===== src/rtl/sc_level_sequencer.sv =====
// sc_level_sequencer: game-flow FSM sequencing clear, level banner, layout load and play for the 8x8 matrix game
//   SC_LEVELSEQ_CLOCK_50           in   clock
//   SC_LEVELSEQ_RESET_InHigh       in   async active-high reset
//   SC_LEVELSEQ_start_InLow        in   start/restart request (sampled in IDLE/WIN/GAMEOVER)
//   SC_LEVELSEQ_levelDone_InLow    in   level cleared (sampled in PLAY)
//   SC_LEVELSEQ_gameOver_InLow     in   player lost (sampled in PLAY)
//   SC_LEVELSEQ_transition_OutBUS  out  pattern code: 0 = gameplay layout, 1..MAX_LEVEL = banner
//   SC_LEVELSEQ_clear_OutLow       out  register-bank clear strobe
//   SC_LEVELSEQ_load_OutLow        out  register-bank load strobe
//   SC_LEVELSEQ_level_OutBUS       out  current level
//   SC_LEVELSEQ_playEnable_Out     out  high in PLAY
//   SC_LEVELSEQ_win_Out            out  high in WIN
//   SC_LEVELSEQ_gameOver_Out       out  high in GAMEOVER
module sc_level_sequencer #(
    parameter int BANNER_CYCLES = 50000000,
    parameter int CNT_W         = 26,
    parameter int MAX_LEVEL     = 4
) (
    input  logic       SC_LEVELSEQ_CLOCK_50,
    input  logic       SC_LEVELSEQ_RESET_InHigh,
    input  logic       SC_LEVELSEQ_start_InLow,
    input  logic       SC_LEVELSEQ_levelDone_InLow,
    input  logic       SC_LEVELSEQ_gameOver_InLow,
    output logic [2:0] SC_LEVELSEQ_transition_OutBUS,
    output logic       SC_LEVELSEQ_clear_OutLow,
    output logic       SC_LEVELSEQ_load_OutLow,
    output logic [2:0] SC_LEVELSEQ_level_OutBUS,
    output logic       SC_LEVELSEQ_playEnable_Out,
    output logic       SC_LEVELSEQ_win_Out,
    output logic       SC_LEVELSEQ_gameOver_Out
);
    typedef enum logic [2:0] {IDLE, CLEAR, BANNER, LOAD, PLAY, WIN, GAMEOVER} state_t;
    localparam logic [CNT_W-1:0] LAST  = CNT_W'(BANNER_CYCLES - 1);
    localparam logic [2:0]       MAX_L = 3'(MAX_LEVEL);
    state_t           state;
    logic [CNT_W-1:0] cnt;
    // Outputs are registered alongside the next state so each one is valid for the whole cycle of its state.
    always_ff @(posedge SC_LEVELSEQ_CLOCK_50 or posedge SC_LEVELSEQ_RESET_InHigh) begin
        if (SC_LEVELSEQ_RESET_InHigh) begin
            state                         <= IDLE;
            cnt                           <= '0;
            SC_LEVELSEQ_level_OutBUS      <= 3'd1;
            SC_LEVELSEQ_transition_OutBUS <= 3'd0;
            SC_LEVELSEQ_clear_OutLow      <= 1'b1;
            SC_LEVELSEQ_load_OutLow       <= 1'b1;
            SC_LEVELSEQ_playEnable_Out    <= 1'b0;
            SC_LEVELSEQ_win_Out           <= 1'b0;
            SC_LEVELSEQ_gameOver_Out      <= 1'b0;
        end else begin
            case (state)
                IDLE, WIN, GAMEOVER: if (!SC_LEVELSEQ_start_InLow) begin
                    state                         <= CLEAR;
                    cnt                           <= '0;
                    SC_LEVELSEQ_level_OutBUS      <= 3'd1;
                    SC_LEVELSEQ_transition_OutBUS <= 3'd1;
                    SC_LEVELSEQ_clear_OutLow      <= 1'b0;
                    SC_LEVELSEQ_win_Out           <= 1'b0;
                    SC_LEVELSEQ_gameOver_Out      <= 1'b0;
                end
                CLEAR: begin
                    state                    <= BANNER;
                    cnt                      <= '0;
                    SC_LEVELSEQ_clear_OutLow <= 1'b1;
                end
                BANNER: begin
                    cnt <= cnt + 1'b1;
                    if (cnt == LAST) begin
                        state                         <= LOAD;
                        SC_LEVELSEQ_transition_OutBUS <= 3'd0;
                        SC_LEVELSEQ_load_OutLow       <= 1'b0;
                    end
                end
                LOAD: begin
                    state                      <= PLAY;
                    SC_LEVELSEQ_load_OutLow    <= 1'b1;
                    SC_LEVELSEQ_playEnable_Out <= 1'b1;
                end
                PLAY: if (!SC_LEVELSEQ_gameOver_InLow) begin
                    state                      <= GAMEOVER;
                    SC_LEVELSEQ_playEnable_Out <= 1'b0;
                    SC_LEVELSEQ_gameOver_Out   <= 1'b1;
                end else if (!SC_LEVELSEQ_levelDone_InLow) begin
                    SC_LEVELSEQ_playEnable_Out <= 1'b0;
                    if (SC_LEVELSEQ_level_OutBUS == MAX_L) begin
                        state               <= WIN;
                        SC_LEVELSEQ_win_Out <= 1'b1;
                    end else begin
                        state                         <= CLEAR;
                        cnt                           <= '0;
                        SC_LEVELSEQ_level_OutBUS      <= SC_LEVELSEQ_level_OutBUS + 3'd1;
                        SC_LEVELSEQ_transition_OutBUS <= SC_LEVELSEQ_level_OutBUS + 3'd1;
                        SC_LEVELSEQ_clear_OutLow      <= 1'b0;
                    end
                end
                default: state <= IDLE;
            endcase
        end
    end
endmodule


===== config.mk =====
export PLATFORM = asap7
export DESIGN_NAME = sc_level_sequencer
export DESIGN_NICKNAME = d
export VERILOG_FILES = /design/src/rtl/sc_level_sequencer.sv
export SDC_FILE = /design/constraint.sdc
export NUM_CORES = 1
export LEC_CHECK = 0
export ABC_AREA = 1
export BUFFER_PORTS_ARGS = -buffer_cell BUFx2_ASAP7_75t_R
export CELL_PAD_IN_SITES_DETAIL_PLACEMENT = 2
export CELL_PAD_IN_SITES_GLOBAL_PLACEMENT = 2
export CORE_UTILIZATION = 38
export CORNER = TC
export CTS_CLUSTER_SIZE = 8
export DETAILED_ROUTE_END_ITERATION = 7
export PLACE_DENSITY = 0.84
export REMOVE_ABC_BUFFERS = 1
export SYNTH_ARGS = -nofsm -noshare
export SYNTH_HDL_FRONTEND = slang
export SYNTH_SLANG_ARGS = --single-unit

===== constraint.sdc =====
# times in ps, capacitances in fF
create_clock -name SC_LEVELSEQ_CLOCK_50 -period 290 [get_ports SC_LEVELSEQ_CLOCK_50]
set_input_delay 43.5 -clock SC_LEVELSEQ_CLOCK_50 [delete_from_list [all_inputs] [get_ports SC_LEVELSEQ_CLOCK_50]]
set_output_delay 43.5 -clock SC_LEVELSEQ_CLOCK_50 [all_outputs]
set_load 5 [all_outputs]

==> flow_summary.yaml, run 1 <==
floorplan:
  ioPinCount: 16
  die_area_um2: 155
  die_y_um: 12.4
  coreArea_um2: 106
  rows: 38
  initial_core_util: 0.389
  die_x_um: 12.4
routing:
  ant_nets: 0
  remaining_drc_errors: 0
  drt-initial-drc-count: 26
  drt-vias-per-instance: 6.03
  first_pass_iters: 2
  wirelength_um: 863
  wl_per_cell_um: 1.86
  num_vias: 2797
timing:
  drv_slew: 0
  min_period_ps: 282
  fin_crit_sh: 0.972
  maxSlewHeadroom: 0.596
  hold_viol: 0
  fin_skew_ps: 5.94
  tightest_slew_ps: 129
  final-setup-viol-count: 0
  setup_tns_ps: 0
  max_clock_freq_mhz: 3550
layout:
  final_area_um2: 49.2
  nets: 393
  fin_cells: 464
  antenna_cells: 0
  final-seq-area_um2: 15.2
  drive_gt1_frac: 0.255
  multi_input_area_um2: 23.5
  nFillCells: 700
  syn2layout_area_growth_pct: 18.8
setup_path:
  crit_fanout: 6
  critPathCaptureType: "flop"
  cp.required_ps: 328
  start_kind: "flop"
  path_class: "reg2reg"
  crit_arrival_ps: 320
worst_hold_path:
  hold_class: "in2async"
power_and_ir_drop:
  clockPowerShare: 0.134
  combPwrFrac: 0.631
  power_frac_seq: 0.236
  p_per_area_nw_per_um2: 14400
  p_leak_nw: 35.0
  netSwitchingFraction: 0.502
  finalPower_uw: 708
  power.switching_uw: 356
  power.internal_uw: 352
  peakVddDrop_uv: 5460
clocking:
  clk_pin_slew_ps: 38
  tritoncts: "done"
  holdBufCountCts: 0
  numCtsBuffers: 5
  cts_root_buf: "BUFx2"
  cts_buffer_depth: 2
  ctsHtreeMaxLevel: 2
  cts_sinks: 40
  clock_latency_ps: 55
placement:
  portBuffers: 15
  dp_hpwl_um: 630
  dpl-instance-area_um2: 47.2
  dp.cells: 445
  gp_congestion: 0.528
logic_synthesis:
  syn_inst: 307
  yosysSeqAreaShare: 0.366
  ys_types: 29
  syn-cell-area_um2: 41.4
  syn_avg_cell_area_um2: 0.135
  ys_ff_latch: 40
  ys_warn_count: 1
grt:
  grt_start_max_net_pins: 30
  grt-ovfl-total: 0
  grt_pass1_wl_mm: 1.39
  grt_pass1_vias: 2852
  track_usage: 0.0711
outcome:
  status: "complete, no violations"
run:
  maxCapViolCount: 0
sequential cells by signal (all words and copies together) (netlist names):
| register | count |
|---|---|
| SC_LEVELSEQ_clear_OutLow | 1 |
| SC_LEVELSEQ_transition_OutBUS | 3 |
| cnt | 26 |
| SC_LEVELSEQ_load_OutLow | 1 |
| SC_LEVELSEQ_playEnable_Out | 1 |
| state | 3 |
| SC_LEVELSEQ_win_Out | 1 |
| SC_LEVELSEQ_level_OutBUS | 3 |
| SC_LEVELSEQ_gameOver_Out | 1 |
path summary, 6_finish.rpt:
| check | start | slack (ps) | to | depth (start not counted) |
|---|---|---|---|---|
| max | cnt[2]$_DFFE_PP0P_ | 8 | SC_LEVELSEQ_load_OutLow$_DFFE_PP1P_ | 8 |
| min | SC_LEVELSEQ_RESET_InHigh | 10 | SC_LEVELSEQ_win_Out$_DFFE_PP0P_ | 2 |
| max reg2reg | cnt[2]$_DFFE_PP0P_ | 8 | SC_LEVELSEQ_load_OutLow$_DFFE_PP1P_ | 8 |
| min reg2reg | SC_LEVELSEQ_win_Out$_DFFE_PP0P_ | 57 | SC_LEVELSEQ_win_Out$_DFFE_PP0P_ | 1 |
| max in group asynchronous | SC_LEVELSEQ_RESET_InHigh | 190 | cnt[23]$_DFFE_PP0P_ | 3 |
| min in group SC_LEVELSEQ_CLOCK_50 | SC_LEVELSEQ_gameOver_InLow | 23 | SC_LEVELSEQ_playEnable_Out$_DFFE_PP0P_ | 3 |
placed cells by master (no fill, tap or decap):
master / n
NAND2x1: 50
NOR2x1: 46
DFFASRHQNx1: 40
TIEHIx1: 40
INVx1: 33
BUFx3: 28
OAI21x1: 26
BUFx2: 20
NAND3x1: 14
AND2x2: 13
OAI22x1: 13
AO21x1: 11
OA21x2: 8
AOI21x1: 7
XOR2x2: 6
INVx2: 5
XNOR2x2: 5
NAND2x2: 4
NOR2x2: 3
AOI22x1: 2
AND3x1: 2
OR3x1: 2
BUFx8: 2
BUFx6f: 2
XNOR2x1: 1
NAND3x2: 1
AO22x1: 1
OR2x2: 1
AND4x1: 1
BUFx12f: 1
repair_timing:
action,CTS,global route
resized for setup,0,4
cloned,0,0
setup endpoints to repair,28,16
setup buffers,5,7
hold endpoints to repair,0,0
pin swaps,0,3
power groups by stage:
stage	Combinational (mW)	Clock, mW	Sequential (mW)
2_1_floorplan	0.296	0	0.185
3_3_place_gp	0.404	0	0.176
3_5_place_dp	0.410	0	0.177
4_1_cts	0.426	0.0955	0.165
5_1_grt	0.469	0.101	0.169
6_report	0.447	0.0946	0.167
area by class of cell:
type	count	area share
Inverter	38	0.0353
Clock buffer	7	0.0145
Sequential cell	40	0.308
Timing Repair Buffer	46	0.0833
Tap cell	76	0.0451
Multi-Input combinational cell	217	0.478
Tie cell	40	0.0356
critical path: stages (launching register included):
cell	delay (ps)
DFFASRHQNx1	75
NOR2x1	27
NAND3x1	34
INVx2	21
NAND2x1	19
OAI21x1	29
INVx2	28
OAI21x1	15
NAND2x1	13
cell usage after synthesis:
cell type	instances	area (um2)
XNOR2x1	1	0.175
AO21x1	11	0.962
NAND2x2	3	0.437
BUFx6f	3	0.437
XOR2x2	6	0.962
AND2x2	13	1.14
NAND3x1	14	2.25
INVx2	5	0.292
NOR2x2	2	0.292
XNOR2x2	5	0.802
NAND3x2	1	0.292
OA21x2	8	0.816
OAI21x1	26	3.03
OAI22x1	13	1.90
INVx1	33	1.44
NAND2x1	51	4.46
AOI21x1	7	0.816
OR2x2	1	0.0875
AND4x1	1	0.102
AND3x1	2	0.175
DFFASRHQNx1	40	15.2
BUFx4f	1	0.117
TIEHIx1	1	0.0437
AO22x1	1	0.131
AOI22x1	2	0.292
BUFx3	1	0.0875
OR3x1	2	0.175
NOR2x1	47	4.11
BUFx2	6	0.437
per-layer routing:
layer / vias up / routed length (um) / global-route usage
M7: - / 0 / 0
M6: 0 / 0 / 0
M5: 0 / 15 / 0.0191
M4: 16 / 27 / 0.0153
M3: 58 / 468 / 0.153
M2: 1630 / 351 / 0.157
M1: 1093 / - / -
cells by family (layout without fill, tap and decap cells):
group,Yosys count,count (layout),synth area share
and+or+nand+nor,137,137,0.326
AOI/OAI and AO/OA,68,68,0.192
xor gates and xnor gates,12,12,0.0468
DFF,40,40,0.366
buffers and inverters,49,91,0.0679
other,1,40,0.00106
metrics by stage:
step / utilization / hold slack (ps) / setup slack, ps
after floorplan: - / 55.2 / -105
after detailed placement: 0.444 / 59.0 / -7.49
after CTS: 0.454 / 8.22 / 2.73
final: 0.462 / 10.4 / 8.06
after global placement: 0.444 / 57.6 / -2.27
after global routing: 0.462 / 8.55 / -6.77
Note: power is estimated with default switching activity, not from simulation.
==> inputs of run 2 (changes only) <==
--- a/config.mk
+++ b/config.mk
@@ -7,13 +7,13 @@
 export LEC_CHECK = 0
 export ABC_AREA = 1
 export BUFFER_PORTS_ARGS = -buffer_cell BUFx2_ASAP7_75t_R
-export CELL_PAD_IN_SITES_DETAIL_PLACEMENT = 2
-export CELL_PAD_IN_SITES_GLOBAL_PLACEMENT = 2
-export CORE_UTILIZATION = 38
+export CELL_PAD_IN_SITES_DETAIL_PLACEMENT = 0
+export CELL_PAD_IN_SITES_GLOBAL_PLACEMENT = 1
+export CORE_UTILIZATION = 45
 export CORNER = TC
 export CTS_CLUSTER_SIZE = 8
 export DETAILED_ROUTE_END_ITERATION = 7
-export PLACE_DENSITY = 0.84
+export PLACE_DENSITY = 0.83
 export REMOVE_ABC_BUFFERS = 1
 export SYNTH_ARGS = -nofsm -noshare
 export SYNTH_HDL_FRONTEND = slang
==> constraint.sdc (replaced) <==
# times in ps, capacitances in fF
create_clock -name SC_LEVELSEQ_CLOCK_50 -period 290 [get_ports SC_LEVELSEQ_CLOCK_50]
set_input_delay 14.5 -clock SC_LEVELSEQ_CLOCK_50 [delete_from_list [all_inputs] [get_ports SC_LEVELSEQ_CLOCK_50]]
set_output_delay 14.5 -clock SC_LEVELSEQ_CLOCK_50 [all_outputs]
set_load 5 [all_outputs]
==> run 2 against run 1 <==
  * Final cell count down 1.3%
  * Core utilization increased by 7.9 points
  * Clock skew decreased by 0.43 ps
==> flow_summary.yaml, run 2 (synthesis gave the netlist of run 1 again) <==
timing:
  min_period_ps: 280
  rsz0062_at_grt: "yes"
  fin_crit_sh: 0.964
  tightest_slew_ps: 128
  max_clock_freq_mhz: 3580
  hold-worst-slack_ps: 14.1
  drv_slew: 0
  maxSlewHeadroom: 0.600
  final-setup-viol-count: 0
  hold_viol: 0
  worst_slack_ps: 10.3
  setup_tns_ps: 0
  fin_skew_ps: 5.51
clocking:
  clock_latency_ps: 55
  numCtsBuffers: 5
  ctsHtreeMaxLevel: 2
  tritoncts: "done"
  cts_root_buf: "BUFx2"
  cts_buffer_depth: 2
  clk_pin_slew_ps: 39
  cts_sinks: 40
power_and_ir_drop:
  p_leak_nw: 34.3
  peakVddDrop_uv: 5410
  power_frac_seq: 0.241
  clockPowerShare: 0.141
  finalPower_uw: 691
  combPwrFrac: 0.617
  power.internal_uw: 345
  power.switching_uw: 346
  netSwitchingFraction: 0.500
  p_per_area_nw_per_um2: 14100
setup_path:
  timing.rr.end: "cnt[16]$_DFFE_PP0P_"
  reg2reg_depth: 8
  cp_slowest_cell: "DFFASRHQNx1"
  crit_fanout: 22
  cp.required_ps: 326
  start_kind: "flop"
  regToRegSetupSlack_ps: 10
  critPathMaxStageDelay_ps: 67
  crit_arrival_ps: 315
  r2r_start: "state[1]$_DFFE_PP0P_"
  critPathCaptureType: "flop"
  path_cells: "BUFx6f > XNOR2x1 > OAI21x1 > AOI21x1 > NAND2x2 > NOR2x2 > BUFx10 > OAI22x1"
  path_class: "reg2reg"
  worstSetupStartpoint: "state[1]$_DFFE_PP0P_"
grt:
  track_usage: 0.0690
  grt_start_max_net_pins: 23
  grt-ovfl-total: 0
  grt_pass1_wl_mm: 1.23
  grt_pass1_vias: 2649
routing:
  wl_per_cell_um: 1.55
  num_vias: 2751
  remaining_drc_errors: 0
  wirelength_um: 709
  first_pass_iters: 2
  drt-vias-per-instance: 6.01
  ant_nets: 0
  drt-initial-drc-count: 38
layout:
  antenna_cells: 0
  largest_register_ffs: 26
  nets: 392
  final_area_um2: 48.9
  drive_gt1_frac: 0.258
  syn2layout_area_growth_pct: 18.0
  final_cell_mix: "NAND2x1, NOR2x1, DFFASRHQNx1, TIEHIx1, INVx1"
  nFillCells: 521
  final_common_cell: "NAND2x1"
  fin_cells: 458
  regMostFlops: "cnt"
  fin_util: 0.541
placement:
  dpl-instance-area_um2: 47.2
  portBuffers: 15
  dp_worst_setup_slack_ps: 3.08
  gp_congestion: 0.562
  dp.cells: 441
  dp_hpwl_um: 548
floorplan:
  die_y_um: 11.6
  ioPinCount: 16
  die_x_um: 11.6
  rows: 35
  initial_core_util: 0.459
  die_area_um2: 134
  coreArea_um2: 90.3
worst_hold_path:
  hold_class: "in2async"
outcome:
  status: "complete, no violations"
run:
  maxCapViolCount: 0
## run 2: repair_timing
item	in CTS	in global routing
hold endpoints to repair	14	0
resized for setup	0	4
hold buffers	5	0
setup buffers	0	4
endpoints found under the setup margin	0	26
## run 2: critical path, delay by kind of cell, from the launching register on
family	cells	cell delay [ps]
buffers and inverters	2	59
XOR/XNOR	1	23
AND/OR/NAND/NOR	2	36
AO/OA/AOI/OAI	3	64
flip-flops	1	67
## run 2: cell type report
| class | count | area [um2] | share of cell area |
|---|---|---|---|
| clock buffer | 7 | 0.714 | 0.0146 |
| timing repair buffer | 45 | 3.88 | 0.0793 |
| sequential | 40 | 15.2 | 0.310 |
| tap | 70 | 2.04 | 0.0418 |
| inverter | 38 | 1.75 | 0.0358 |
| tie | 40 | 1.75 | 0.0358 |
| clock inverter | 1 | 0.0729 | 0.00149 |
| multi-input combinational | 217 | 23.5 | 0.481 |
## run 2: worst max path at each step
stage                          end  depth (start not counted)  slack [ps]
3_3_place_gp   cnt[13]$_DFFE_PP0P_                          8           7
2_1_floorplan  cnt[13]$_DFFE_PP0P_                          6        -105
5_1_grt        cnt[16]$_DFFE_PP0P_                          8        -0.2
6_report       cnt[16]$_DFFE_PP0P_                          8          10
4_1_cts        cnt[13]$_DFFE_PP0P_                          8           1
3_5_place_dp   cnt[13]$_DFFE_PP0P_                          8           3
## run 2: routing by layer
layer | GRT usage | wire length (um) | vias to the layer above
M1 | - | - | 1092
M5 | 0.0135 | 10 | 0
M3 | 0.142 | 361 | 98
M6 | 0 | 0 | 0
M2 | 0.163 | 296 | 1548
M7 | 0 | 0 | -
M4 | 0.0166 | 40 | 13
## run 2: power groups by stage
stage / registers [mW] / clock network [mW] / logic (mW)
after global placement: 0.172 / 0 / 0.413
after CTS: 0.168 / 0.0992 / 0.418
after floorplan: 0.185 / 0 / 0.296
final: 0.167 / 0.0977 / 0.426
after global routing: 0.168 / 0.103 / 0.447
after detailed placement: 0.172 / 0 / 0.416
==> inputs of run 3 (changes only) <==
--- a/config.mk
+++ b/config.mk
@@ -11,9 +11,10 @@
 export CELL_PAD_IN_SITES_GLOBAL_PLACEMENT = 1
 export CORE_UTILIZATION = 45
 export CORNER = TC
+export CTS_BUF_LIST = BUFx4_ASAP7_75t_R BUFx8_ASAP7_75t_R
 export CTS_CLUSTER_SIZE = 8
 export DETAILED_ROUTE_END_ITERATION = 7
-export PLACE_DENSITY = 0.83
+export PLACE_DENSITY = 0.84
 export REMOVE_ABC_BUFFERS = 1
 export SYNTH_ARGS = -nofsm -noshare
 export SYNTH_HDL_FRONTEND = slang
==> run 3 against run 2 <==
  * First-iteration DRC count unchanged
  * Register-to-register slack improved by 2 ps
  * Wire length down 3.7%
  * Sequential share of layout area is 0.35 points higher
  * Global-route usage fell by 0.26 points
  * Die area stayed put
  * Final cell count fell by 1.3%
  * Clock power rose by 9.5%
  * Critical endpoint is now cnt[17]$_DFFE_PP0P_
  * Largest power group unchanged
==> flow_summary.yaml, run 3 (synthesis gave the netlist of run 1 again) <==
timing:
  maxSlewHeadroom: 0.765
  fin_crit_sh: 0.959
  drv_slew: 0
  hold-worst-slack_ps: 1.95
  setup_tns_ps: 0
  final-setup-viol-count: 0
  rsz0062_at_grt: "no"
  hold_viol: 0
  fin_skew_ps: 3.20
  tightest_slew_ps: 75.1
  max_clock_freq_mhz: 3600
  min_period_ps: 278
floorplan:
  ioPinCount: 16
  die_area_um2: 134
  rows: 35
  die_y_um: 11.6
  die_x_um: 11.6
  initial_core_util: 0.459
  coreArea_um2: 90.3
clocking:
  postCtsSetupBuffers: 0
  ctsHtreeMaxLevel: 2
  clock_latency_ps: 56
  tritoncts: "done"
  cts_buffer_depth: 2
  cts_sinks: 40
  clk_pin_slew_ps: 23
  cts_root_buf: "BUFx4"
  numCtsBuffers: 5
routing:
  drt-initial-drc-count: 38
  first_pass_iters: 3
  num_vias: 2662
  wl_m3_um: 349
  ant_nets: 0
  wl_m4_um: 49
  drt-vias-per-instance: 5.89
  remaining_drc_errors: 0
  wirelength_um: 683
  wl_per_cell_um: 1.51
  m2_length_um: 270
placement:
  dp.cells: 440
  dp_hpwl_um: 534
  portBuffers: 15
  gp_congestion: 0.561
setup_path:
  crit_fanout: 7
  cp.required_ps: 329
  path_class: "reg2reg"
  path_delay_family: "simple AND/OR/NAND/NOR gates"
  start_kind: "flop"
  crit_buf_inv: 1
  path_cells: "NOR2x1 > NAND3x1 > NOR2x1 > NAND2x2 > INVx1 > AO21x1 > OAI21x1"
  crit_arrival_ps: 317
  critPathCaptureType: "flop"
  path_common_cell: "NOR2x1"
  critPathMaxStageDelay_ps: 80
  cp_slowest_cell: "DFFASRHQNx1"
power_and_ir_drop:
  p_per_area_nw_per_um2: 14200
  peakVddDrop_uv: 4190
  p_leak_nw: 33.5
layout:
  fin_util: 0.535
  final_common_cell: "NAND2x1"
  drive_gt1_frac: 0.241
  nets: 386
  regMostFlops: "cnt"
  fin_cells: 452
  final_cell_mix: "NAND2x1, NOR2x1, DFFASRHQNx1, TIEHIx1, INVx1"
  antenna_cells: 0
  largest_register_ffs: 26
  syn2layout_area_growth_pct: 16.7
outcome:
  status: "complete, no violations"
worst_hold_path:
  hold_class: "in2reg"
grt:
  grt_pass1_vias: 2572
  grt-ovfl-total: 0
  grt_pass1_wl_mm: 1.18
  grt_start_max_net_pins: 41
  track_usage: 0.0664
run:
  maxCapViolCount: 0
run 3: cell types whose count changed in the layout (fill, tap and decap cells not counted), sizes merged:
cell  change
INV       -1
BUF       -5
run 3: layout make-up:
cell class	instances	area (um2)
clock buffers	8	0.889
multi-input cells	217	23.5
inverters	38	1.74
well taps	70	2.04
fillers	515	42.0
repair buffers	39	3.31
tie cells	40	1.75
flip-flops and latches	40	15.2
run 3: power breakdown:
| part | leakage (nW) | internal [mW] | switching [mW] |
|---|---|---|---|
| sequential | 5.98 | 0.149 | 0.0157 |
| combinational | 26.4 | 0.144 | 0.272 |
| clock | 1.07 | 0.0548 | 0.0519 |
run 3: worst paths after layout:
| check | depth (start not counted) | from | end | slack (ps) |
|---|---|---|---|---|
| min in group asynchronous | 5 | SC_LEVELSEQ_RESET_InHigh | SC_LEVELSEQ_playEnable_Out$_DFFE_PP0P_ | 14 |
| worst min-delay path | 4 | SC_LEVELSEQ_start_InLow | state[0]$_DFFE_PP0P_ | 2 |
| max in group asynchronous | 5 | SC_LEVELSEQ_RESET_InHigh | SC_LEVELSEQ_load_OutLow$_DFFE_PP1P_ | 222 |
| worst max-delay path | 7 | cnt[5]$_DFFE_PP0P_ | cnt[17]$_DFFE_PP0P_ | 12 |
| worst min register to register | 1 | SC_LEVELSEQ_gameOver_Out$_DFFE_PP0P_ | SC_LEVELSEQ_gameOver_Out$_DFFE_PP0P_ | 58 |
| worst max register to register | 7 | cnt[5]$_DFFE_PP0P_ | cnt[17]$_DFFE_PP0P_ | 12 |
run 3: repair_timing:
| action | CTS | global route |
|---|---|---|
| setup endpoints to repair | 0 | 1 |
| gates resized for setup | 0 | 1 |
| endpoints found under the hold margin | 41 | 0 |
| hold buffers | 4 | 0 |
run 3: worst register-to-register path, stage delays in order (launching register included):
cell         delay, ps
DFFASRHQNx1         80
NOR2x1              21
NAND3x1             35
NOR2x1              39
NAND2x2             36
INVx1               13
AO21x1              24
OAI21x1             13
run 3: per-layer routing:
metal	vias to the layer above	GRT usage	part of all wire
M3	97	0.137	0.51
M1	1081	-	-
M2	1471	0.152	0.40
M7	-	0	0
M6	0	0	0
M5	0	0.0165	0.019
M4	13	0.0171	0.072
run 3: per-stage QoR:
| step | instance area, um2 | power [mW] | setup WS [ps] |
|---|---|---|---|
| after floorplan | 42.0 | 0.481 | -105 |
| after global placement | 47.1 | 0.583 | 14.7 |
| after detailed placement | 47.1 | 0.587 | 10.4 |
| after CTS | 48.3 | 0.695 | 10.9 |
| after global routing | 48.3 | 0.717 | 4.67 |
| final | 48.3 | 0.688 | 11.9 |
